## config.mk

```make
export PLATFORM = asap7
export DESIGN_NAME = operand_fetch_stage
export DESIGN_NICKNAME = d
export VERILOG_FILES = /design/src/rtl/operand_fetch_stage_pkg.sv /design/src/rtl/operand_fetch_stage_forward_mux.sv /design/src/rtl/operand_fetch_stage.sv
export SDC_FILE = /design/constraint.sdc
export NUM_CORES = 2
export LEC_CHECK = 0
export ABC_AREA = 1
export ABC_CLOCK_PERIOD_IN_PS = 875
export BUFFER_PORTS_ARGS = -buffer_cell BUFx2_ASAP7_75t_R
export CORE_AREA = 1.5 1.5 52.9 53.1
export CORNER = TC
export CTS_BUF_LIST = BUFx8_ASAP7_75t_R
export DETAILED_ROUTE_END_ITERATION = 10
export DIE_AREA = 0 0 54.4 54.6
export GPL_ROUTABILITY_DRIVEN = 1
export PLACE_DENSITY = 0.51
export SLEW_MARGIN = 20
export SYNTH_ARGS = -nofsm -noshare
export SYNTH_HDL_FRONTEND = slang
export SYNTH_SLANG_ARGS = --single-unit
```

## constraint.sdc

```tcl
# times in ps, capacitances in fF
create_clock -name clk -period 875 [get_ports clk]
set_input_delay 131.25 -clock clk [delete_from_list [all_inputs] [get_ports clk]]
set_output_delay 131.25 -clock clk [all_outputs]
set_load 10 [all_outputs]
```

## src/rtl/operand_fetch_stage_pkg.sv

```systemverilog
// Shared types for the operand fetch stage: forwarding records, operand-select
// encodings, instruction-id sentinel and the hold-state enum.
package operand_fetch_stage_pkg;

  localparam int unsigned OPF_XLEN = 32;
  localparam int unsigned OPF_RS_W = 5;
  localparam int unsigned IID_W    = 8;

  typedef logic [OPF_XLEN-1:0] UIntX;
  typedef logic [OPF_XLEN-1:0] Addr;
  typedef logic [31:0]         Inst;
  typedef logic [IID_W-1:0]    IId;

  localparam IId IID_X = '1;

  typedef enum logic [1:0] {
    OP1_X,
    OP1_RS1,
    OP1_PC,
    OP1_IMZ
  } Op1Sel;

  typedef enum logic [2:0] {
    OP2_X,
    OP2_RS2W,
    OP2_IMI,
    OP2_IMS,
    OP2_IMJ,
    OP2_IMU
  } Op2Sel;

  typedef struct packed {
    Op1Sel      op1_sel;
    Op2Sel      op2_sel;
    logic [3:0] fn;
  } Ctrl;

  typedef struct packed {
    logic                valid;
    logic [OPF_RS_W-1:0] addr;
    logic                fwdable;
    UIntX                wdata;
  } FwCtrl;

  typedef enum logic [1:0] {
    OPF_IDLE,
    OPF_HAZ,
    OPF_WAIT
  } OpfState;

endpackage

```

## src/rtl/operand_fetch_stage_forward_mux.sv

```systemverilog
// Resolves one source register against the priority-ordered forwarding
// sources; falls back to the register file value when nothing matches.
module operand_forward_mux
  import operand_fetch_stage_pkg::*;
#(
  parameter int unsigned FW_NUM = 4,
  parameter int unsigned XLEN   = OPF_XLEN,
  parameter int unsigned RS_W   = OPF_RS_W
) (
  input  logic [RS_W-1:0] rs,
  input  logic [XLEN-1:0] reg_data,
  input  FwCtrl           fw [FW_NUM],
  output logic [XLEN-1:0] data,
  output logic            blocked
);

  // Lowest index wins: once a match is found later entries are ignored.
  always_comb begin
    logic found;
    found   = 1'b0;
    data    = reg_data;
    blocked = 1'b0;
    for (int unsigned k = 0; k < FW_NUM; k++) begin
      if (!found && fw[k].valid && (RS_W'(fw[k].addr) == rs) && (rs != '0)) begin
        found   = 1'b1;
        data    = XLEN'(fw[k].wdata);
        blocked = !fw[k].fwdable;
      end
    end
  end

endmodule

```

## src/rtl/operand_fetch_stage.sv

```systemverilog
// Registered operand-select stage between Decode and Execute.
// Optional hazard-stall counter: define OPF_PERFCNT_EN to build stall_cycles.
module operand_fetch_stage
  import operand_fetch_stage_pkg::*;
#(
  parameter int unsigned XLEN    = OPF_XLEN,
  parameter int unsigned FW_NUM  = 4,
  parameter int unsigned REG_NUM = 32
) (
  input  logic            clk,
  input  logic            rst_n,
  input  logic            flush,
  input  logic [XLEN-1:0] regfile [REG_NUM],
  input  FwCtrl           fw [FW_NUM],
  input  logic            in_valid,
  output logic            in_ready,
  input  Addr             in_pc,
  input  Inst             in_inst,
  input  IId              in_inst_id,
  input  Ctrl             in_ctrl,
  input  logic [XLEN-1:0] in_imm_i,
  input  logic [XLEN-1:0] in_imm_s,
  input  logic [XLEN-1:0] in_imm_j,
  input  logic [XLEN-1:0] in_imm_u,
  input  logic [XLEN-1:0] in_imm_z,
  output logic            out_valid,
  input  logic            out_ready,
  output Addr             out_pc,
  output Inst             out_inst,
  output IId              out_inst_id,
  output Ctrl             out_ctrl,
  output logic [XLEN-1:0] out_op1,
  output logic [XLEN-1:0] out_op2,
  output logic [XLEN-1:0] out_rs2,
  output logic            is_datahazard
`ifdef OPF_PERFCNT_EN
  ,
  output logic [31:0]     stall_cycles
`endif
);

  localparam int unsigned RS_W = (REG_NUM > 1) ? $clog2(REG_NUM) : 1;

  OpfState state, state_next;

  Addr             hold_pc;
  Inst             hold_inst;
  IId              hold_id;
  Ctrl             hold_ctrl;
  logic [XLEN-1:0] hold_imm_i, hold_imm_s, hold_imm_j, hold_imm_u, hold_imm_z;

  logic            held, hazard, launch, capture;
  logic [RS_W-1:0] rs1, rs2;
  logic [XLEN-1:0] rs1_data, rs2_data, op1, op2;
  logic            rs1_blocked, rs2_blocked;

  assign rs1 = hold_inst[15 +: RS_W];
  assign rs2 = hold_inst[20 +: RS_W];

  operand_forward_mux #(
    .FW_NUM (FW_NUM),
    .XLEN   (XLEN),
    .RS_W   (RS_W)
  ) u_rs1_mux (
    .rs       (rs1),
    .reg_data (regfile[rs1]),
    .fw       (fw),
    .data     (rs1_data),
    .blocked  (rs1_blocked)
  );

  operand_forward_mux #(
    .FW_NUM (FW_NUM),
    .XLEN   (XLEN),
    .RS_W   (RS_W)
  ) u_rs2_mux (
    .rs       (rs2),
    .reg_data (regfile[rs2]),
    .fw       (fw),
    .data     (rs2_data),
    .blocked  (rs2_blocked)
  );

  assign held          = (state != OPF_IDLE);
  assign hazard        = held & (rs1_blocked | rs2_blocked);
  assign is_datahazard = hazard;
  assign launch        = held & !hazard & (!out_valid | out_ready);
  assign in_ready      = !held | launch;
  assign capture       = in_valid & in_ready & !flush;

  // A fresh capture enters WAIT; its hazard status is known the next cycle.
  always_comb begin
    state_next = state;
    if (flush) begin
      state_next = OPF_IDLE;
    end else if (capture) begin
      state_next = OPF_WAIT;
    end else if (launch) begin
      state_next = OPF_IDLE;
    end else if (held) begin
      state_next = hazard ? OPF_HAZ : OPF_WAIT;
    end
  end

  always_comb begin
    op1 = '0;
    unique case (hold_ctrl.op1_sel)
      OP1_RS1: op1 = rs1_data;
      OP1_PC:  op1 = XLEN'(hold_pc);
      OP1_IMZ: op1 = hold_imm_z;
      default: op1 = '0;
    endcase
  end

  always_comb begin
    op2 = '0;
    unique case (hold_ctrl.op2_sel)
      OP2_RS2W: op2 = rs2_data;
      OP2_IMI:  op2 = hold_imm_i;
      OP2_IMS:  op2 = hold_imm_s;
      OP2_IMJ:  op2 = hold_imm_j;
      OP2_IMU:  op2 = hold_imm_u;
      default:  op2 = '0;
    endcase
  end

  always_ff @(posedge clk) begin
    if (!rst_n) begin
      state      <= OPF_IDLE;
      hold_pc    <= '0;
      hold_inst  <= '0;
      hold_id    <= IID_X;
      hold_ctrl  <= '0;
      hold_imm_i <= '0;
      hold_imm_s <= '0;
      hold_imm_j <= '0;
      hold_imm_u <= '0;
      hold_imm_z <= '0;
    end else begin
      state <= state_next;
      if (capture) begin
        hold_pc    <= in_pc;
        hold_inst  <= in_inst;
        hold_id    <= in_inst_id;
        hold_ctrl  <= in_ctrl;
        hold_imm_i <= in_imm_i;
        hold_imm_s <= in_imm_s;
        hold_imm_j <= in_imm_j;
        hold_imm_u <= in_imm_u;
        hold_imm_z <= in_imm_z;
      end
    end
  end

  // Output register only changes on launch, so stalled outputs stay stable.
  always_ff @(posedge clk) begin
    if (!rst_n) begin
      out_valid   <= 1'b0;
      out_pc      <= '0;
      out_inst    <= '0;
      out_inst_id <= IID_X;
      out_ctrl    <= '0;
      out_op1     <= '0;
      out_op2     <= '0;
      out_rs2     <= '0;
    end else if (flush) begin
      out_valid <= 1'b0;
    end else if (launch) begin
      out_valid   <= 1'b1;
      out_pc      <= hold_pc;
      out_inst    <= hold_inst;
      out_inst_id <= hold_id;
      out_ctrl    <= hold_ctrl;
      out_op1     <= op1;
      out_op2     <= op2;
      out_rs2     <= rs2_data;
    end else if (out_ready) begin
      out_valid <= 1'b0;
    end
  end

`ifdef OPF_PERFCNT_EN
  always_ff @(posedge clk) begin
    if (!rst_n) begin
      stall_cycles <= '0;
    end else if (hazard) begin
      stall_cycles <= stall_cycles + 32'd1;
    end
  end
`endif

endmodule

```

# Yosys cells after proc, flatten, opt, wreduce, memory -nomap -nowiden
# Index checks and enable logic that the tools add are counted.
dict set report op_classes {
  multipliers 0
  mux 36
  addsub 0
  shift 0
  n_reduce_logical 44
  order_cmp 2
  n_bitwise 12
  eq_ne 16
  div 0
}
# operator n
set ops {}
lappend ops {{two-way mux 32 bit} 12}
lappend ops {{binary-select mux 32 bit (select 5 bit)} 2}
lappend ops {{case mux 32 bit (5 select lines)} 1}
lappend ops {{case mux 32 bit (3 select lines)} 1}
lappend ops {{equality test 5 bit} 8}
lappend ops {{logical AND 1 bit} 22}
lappend ops {{two-way mux 1 bit} 16}
lappend ops {{zero test 1 bit} 14}
lappend ops {{greater-or-equal comparator 6 bit, second input constant} 2}
lappend ops {{inverter 5 -> 6 bit} 2}
lappend ops {{nonzero test 5 bit} 2}
lappend ops {{two-way mux 2 bit} 4}
lappend ops {{equality test 3 x 2 -> 1 bit, second input constant} 2}
lappend ops {{equality test 3 bit, second input constant} 2}
lappend ops {{AND 1 bit} 5}
lappend ops {{equality test 2 bit, second input constant} 2}
lappend ops {{nonzero test 2 bit} 2}
lappend ops {{OR reduction 4 bit} 1}
lappend ops {{equality test 3 x 1 -> 1 bit, second input constant} 1}
lappend ops {{bitwise OR 1 bit} 3}
lappend ops {{nonzero test 3 bit} 1}
lappend ops {{equality test 2 x 1 -> 1 bit, second input constant} 1}
lappend ops {{inverter 1 bit} 2}
lappend ops {{AND reduction 2 bit} 1}
lappend ops {{OR reduction 2 bit} 1}
dict set report word_totals {
  mem_count 0
  latchBits 0
  regBits 421
  ramBits 0
  mem_bits_ro 0
  output_inout_bits 180
  wordCells 133
}

# Logic depth before layout (Yosys ltp)
dict set report logic_depth {
  word_depth 28
  mapped_depth 18
  depth_no_buf 14
}

# By module
# A second synthesis with hierarchy kept.
dict set report unflattened {
  hier_cells 7620
  hier_area_um2 817.238
}
# module area_per_inst_um2 instances seq_area_each_um2 cells_each
set by_module_without_submodules {}
lappend by_module_without_submodules {operand_fetch_stage 729.408 1 122.764 6774}
lappend by_module_without_submodules {operand_forward_mux 43.915 2 0.000 423}

# Worst setup path before layout
# OpenSTA, ideal clock, no wires.
dict set report synth_timing {
  path_type {input -> register}
  from {in fw[153] (netlist bit)}
  to {reg hold_imm_j[10]}
  path_slack_ps 344.7
  required_ps 854.4
  arrival_ps 509.7
  setup_time_ps 20.6
  path_stages 16
  cell_sequence {BUFx2 > NOR2x1 > NOR2x1 > NAND2x1 > NOR2x1 > NAND2x1 > NAND2x2 > NOR2x1 > OAI21x1 > NAND3x1 > OAI21x1 > NAND3x2 > BUFx3 > BUFx3 > OAI21x1 > NOR2x1}
}
dict set report synth_between {
  elab_chain_len 27
}
# element line_no
set synth_rtl {}
lappend synth_rtl {{start: declaration} operand_fetch_stage.sv:14} ;# input FwCtrl fw [FW_NUM],
lappend synth_rtl {{equality test 5 bit} operand_fetch_stage_forward_mux.sv:24} ;# if (!found && fw[k].valid && (RS_W'(fw[k].addr) == rs) && (rs != '0)) begin
lappend synth_rtl {{logical AND 1 bit (2 in a row)} operand_fetch_stage_forward_mux.sv:24}
lappend synth_rtl {{two-way mux 1 bit} operand_fetch_stage_forward_mux.sv:24}
lappend synth_rtl {{zero test 1 bit} operand_fetch_stage_forward_mux.sv:24}
lappend synth_rtl {{logical AND 1 bit (3 in a row)} operand_fetch_stage_forward_mux.sv:24}
lappend synth_rtl {{two-way mux 1 bit} operand_fetch_stage_forward_mux.sv:24}
lappend synth_rtl {{zero test 1 bit} operand_fetch_stage_forward_mux.sv:24}
lappend synth_rtl {{logical AND 1 bit (3 in a row)} operand_fetch_stage_forward_mux.sv:24}
lappend synth_rtl {{[... 5 more ...]} n/a}
lappend synth_rtl {{two-way mux 1 bit} operand_fetch_stage_forward_mux.sv:24}
lappend synth_rtl {{bitwise OR 1 bit (*)} operand_fetch_stage.sv:85} ;# assign hazard = held & (rs1_blocked | rs2_blocked);
lappend synth_rtl {{AND 1 bit (*)} operand_fetch_stage.sv:85}
lappend synth_rtl {{zero test 1 bit (*)} operand_fetch_stage.sv:87} ;# assign launch = held & !hazard & (!out_valid | out_ready);
lappend synth_rtl {{AND 1 bit (*) (2 in a row)} operand_fetch_stage.sv:87}
lappend synth_rtl {{bitwise OR 1 bit (*)} operand_fetch_stage.sv:88} ;# assign in_ready = !held | launch;
lappend synth_rtl {{named net in_ready} operand_fetch_stage.sv:16} ;# output logic in_ready,
lappend synth_rtl {{AND 1 bit (*) (2 in a row)} operand_fetch_stage.sv:89} ;# assign capture = in_valid & in_ready & !flush;
lappend synth_rtl {{end signal: assignment} operand_fetch_stage.sv:148} ;# hold_imm_j <= in_imm_j;
lappend synth_rtl {{end: declaration} operand_fetch_stage.sv:50} ;# logic [XLEN-1:0] hold_imm_i, hold_imm_s, hold_imm_j, hold_imm_u, hold_imm_z;
# The timed path passes the listed nets; every way through them passes the cells marked *.
# A chain may end at the register's enable or synchronous reset.

# Worst setup path after layout
dict set report layout_timing {
  from {reg hold_inst[22]}
  to {reg out_inst[22]}
}
dict set report layout_between {
  elab_chain_len 25
}
# element line_no
set layout_rtl {}
lappend layout_rtl {{start: declaration} operand_fetch_stage.sv:47} ;# Inst hold_inst;
lappend layout_rtl {{start signal: assignment} operand_fetch_stage.sv:143} ;# hold_inst <= in_inst;
lappend layout_rtl {{equality test 5 bit} operand_fetch_stage_forward_mux.sv:24}
lappend layout_rtl {{logical AND 1 bit (2 in a row)} operand_fetch_stage_forward_mux.sv:24}
lappend layout_rtl {{two-way mux 1 bit} operand_fetch_stage_forward_mux.sv:24}
lappend layout_rtl {{zero test 1 bit} operand_fetch_stage_forward_mux.sv:24}
lappend layout_rtl {{logical AND 1 bit (3 in a row)} operand_fetch_stage_forward_mux.sv:24}
lappend layout_rtl {{two-way mux 1 bit} operand_fetch_stage_forward_mux.sv:24}
lappend layout_rtl {{zero test 1 bit} operand_fetch_stage_forward_mux.sv:24}
lappend layout_rtl {{logical AND 1 bit (3 in a row)} operand_fetch_stage_forward_mux.sv:24}
lappend layout_rtl {{two-way mux 1 bit} operand_fetch_stage_forward_mux.sv:24}
lappend layout_rtl {{zero test 1 bit} operand_fetch_stage_forward_mux.sv:24}
lappend layout_rtl {{logical AND 1 bit (3 in a row)} operand_fetch_stage_forward_mux.sv:24}
lappend layout_rtl {{two-way mux 1 bit} operand_fetch_stage_forward_mux.sv:24}
lappend layout_rtl {{bitwise OR 1 bit} operand_fetch_stage.sv:85}
lappend layout_rtl {{AND 1 bit} operand_fetch_stage.sv:85}
lappend layout_rtl {{zero test 1 bit} operand_fetch_stage.sv:87}
lappend layout_rtl {{AND 1 bit (2 in a row)} operand_fetch_stage.sv:87}
lappend layout_rtl {{AND reduction 2 bit (no line)} n/a}
lappend layout_rtl {{end signal: assignment} operand_fetch_stage.sv:171} ;# out_inst <= hold_inst;
lappend layout_rtl {{end: declaration} operand_fetch_stage.sv:29} ;# output Inst out_inst,
# Parallel ways exist; a longest one is shown, timed or not.

==> out/results.ini <==
[run_status]
status = finished, final reports clean

[placed_design]
dp_hpwl_um = 33580
placed_cell_area_sq_um = 827.4
port_buffers = 1605
place_congestion = 0.6389

[finish]
antenna_cells = 0
layout_commonest_cell = BUFx2
final_cell_mix = BUFx2, AO21x1, INVx1
syn2layout_area_growth_pct = 15.92
nets = 9698
fin_area_sq_um = 846.9
drive_gt1_frac = 0.3536

[synthesis]
synthesis.area_sq_um = 730.6
seq_area_frac_synth = 0.1680
syn_avg_cell_area_sq_um = 0.1024
yosys.area.top_type = AO21x1
ys_types = 36
yosysWarnings = 1
async_flop_share = 0
syn_nets = 8558
synth_area_leaders = AO21x1, DFFHQNx1, OAI21x1, OA21x2, AOI21x1
synth_flop_cell = DFFHQNx1
yosys.area.top_type_share = 0.1721
synthCells = 7132
ys_ff_latch = 421

[global_routing]
first_global_vias = 63570
grt_remaining_overflow = 0
grt_usage = 0.1577
grt_pass1_wl_um = 52950
grt_max_degree = 142

[clocking]
cts_tree = done
postCtsResizedCells = 0
htree_levels = 2
clock-sinks = 421
ctsHoldBuffers = 0
clock_path_buffers = 3
cts_buffers = 50
clk_pin_slew_worst_paths_ps = 18
post-cts-setup-buffers = 0
cts_root_buf = BUFx8
insertion_delay_ps = 97

[run]
maxCapViolCount = 0

[worst_setup_path]
cp_data_arrival_time_ps = 833
worst-path-max-fanout = 48
crit_required_ps = 958
cp-start-kind = flip-flop
crit_path_end_kind = flip-flop
crit_type = flip-flop to flip-flop
ff2ff_setup_slack_ps = 125

[timing]
hold_viol_final = 0
skew_ps = 9.785
slew_viol_final = 0
tns_ps = 0
setup_viol = 0
period_needed_ps = 749.7
fmax_mhz = 1334
tightest_slew_ps = 286.7
fin_crit_sh = 0.8568
slew_headroom = 0.1040
rsz0062_at_grt = false

[power]
vdd_drop_max_uv = 1157
p_leak_nw = 760.3
power.density_mw_per_mm2 = 2540

[detailed_routing]
viasPerCell = 8.368
wl_per_cell_um = 4.640
drc_errors = 0
dr_wl_m3_um = 18680
dr.pass1.iters = 6
drt_iter0_markers = 1031
m2_length_um = 13680
postRouteAntennaNets = 0
vias = 74300
wl_um = 41200
route.m4.wl_um = 5690

[floorplanning]
io_pins = 1606
initial_core_util = 0.2773
chipWidth_um = 54.40
dieHeight_um = 54.60
fp.dieArea_sq_mm = 0.002970
core_area_sq_mm = 0.002634
rows = 190

[min_path]
min_path_type = flip-flop to flip-flop

[per-stage QoR]
stage          hold slack [ps]  std cells  total power, W  setup slack, ps  utilization
2_1_floorplan            50.41       7132        0.001394            344.7            -
3_3_place_gp             51.31       8774        0.001697            126.4       0.3141
3_5_place_dp             51.60       8774        0.001701            125.1       0.3141
4_1_cts                  45.90       8861        0.002143            129.2       0.3186
5_1_grt                  48.40       8879        0.002216            109.4       0.3215
6_report                 45.97       8879        0.002151            125.3       0.3215
[logic make-up after synthesis]
logic type / Yosys count / share of synthesized area
and+or+nand+nor: 1539 / 0.1878
xor gates and xnor gates: 25 / 0.005528
AOI/OAI and AO/OA: 3565 / 0.5126
buffers and inverters: 1582 / 0.1261
DFF: 421 / 0.1680
[worst max-delay path, stage by stage (launching register included)]
cell	delay, ps
DFFHQNx3	104
NAND2x1	39
NOR3x1	35
NOR2x1	18
BUFx3	33
NAND2x1	34
NAND2x2	60
NOR2x1	36
OAI21x1	23
NAND3x1	28
NOR2x1	36
NAND3x2	25
BUFx6f	44
BUFx24	51
BUFx6f	51
NAND2x1	35
AOI21x1	15
[synth_stat cells, types with 31 or more instances]
library cell / number
AOI21x1: 504
NAND2x1: 585
AO21x1: 1437
BUFx3: 51
BUFx2: 543
DFFHQNx1: 421
OA21x2: 611
OA22x2: 32
AOI211x1: 78
NOR2x1: 411
AND2x2: 390
AND3x1: 102
INVx1: 920
OAI21x1: 808
BUFx4f: 31
AOI22x1: 78
[where the power goes]
group	total (W)	internal (W)	switching, W
logic	0.00107	0.000465	0.000609
registers	0.000623	0.000602	0.0000205
clock network	0.000454	0.000231	0.000222
total	0.00215	0.00130	0.000852
[final timing paths]
| path | startpoint | end | cells after the start |
|---|---|---|---|
| setup / recovery | hold_inst[22]$_SDFFE_PN0P_ | out_inst[22]$_SDFFE_PN0P_ | 16 |
| hold reg to reg | hold_id[1]$_SDFFE_PN1P_ | out_inst_id[1]$_SDFFE_PN1P_ | 1 |
| hold / removal | hold_id[1]$_SDFFE_PN1P_ | out_inst_id[1]$_SDFFE_PN1P_ | 1 |
| setup reg to reg | hold_inst[22]$_SDFFE_PN0P_ | out_inst[22]$_SDFFE_PN0P_ | 16 |
[layout make-up]
class | count | area, sq um
fillers | 13620 | 1788
multi-input cells | 5129 | 515.8
repair buffers | 1746 | 138.5
flip-flops and latches | 421 | 123.1
inverters | 924 | 41.06
well taps | 572 | 16.68
clock buffers | 58 | 10.15
clock inverters | 29 | 1.764
[layer usage]
layer	global-route usage	vias to the layer above	part of all wire
M2	0.3171	40580	0.33
M3	0.3078	6379	0.45
M6	0	6	0.000073
M4	0.08132	1276	0.14
M7	0.0004270	-	0.00036
M5	0.06727	24	0.076
M1	-	26040	-
Power figures use the tool's default switching activity.
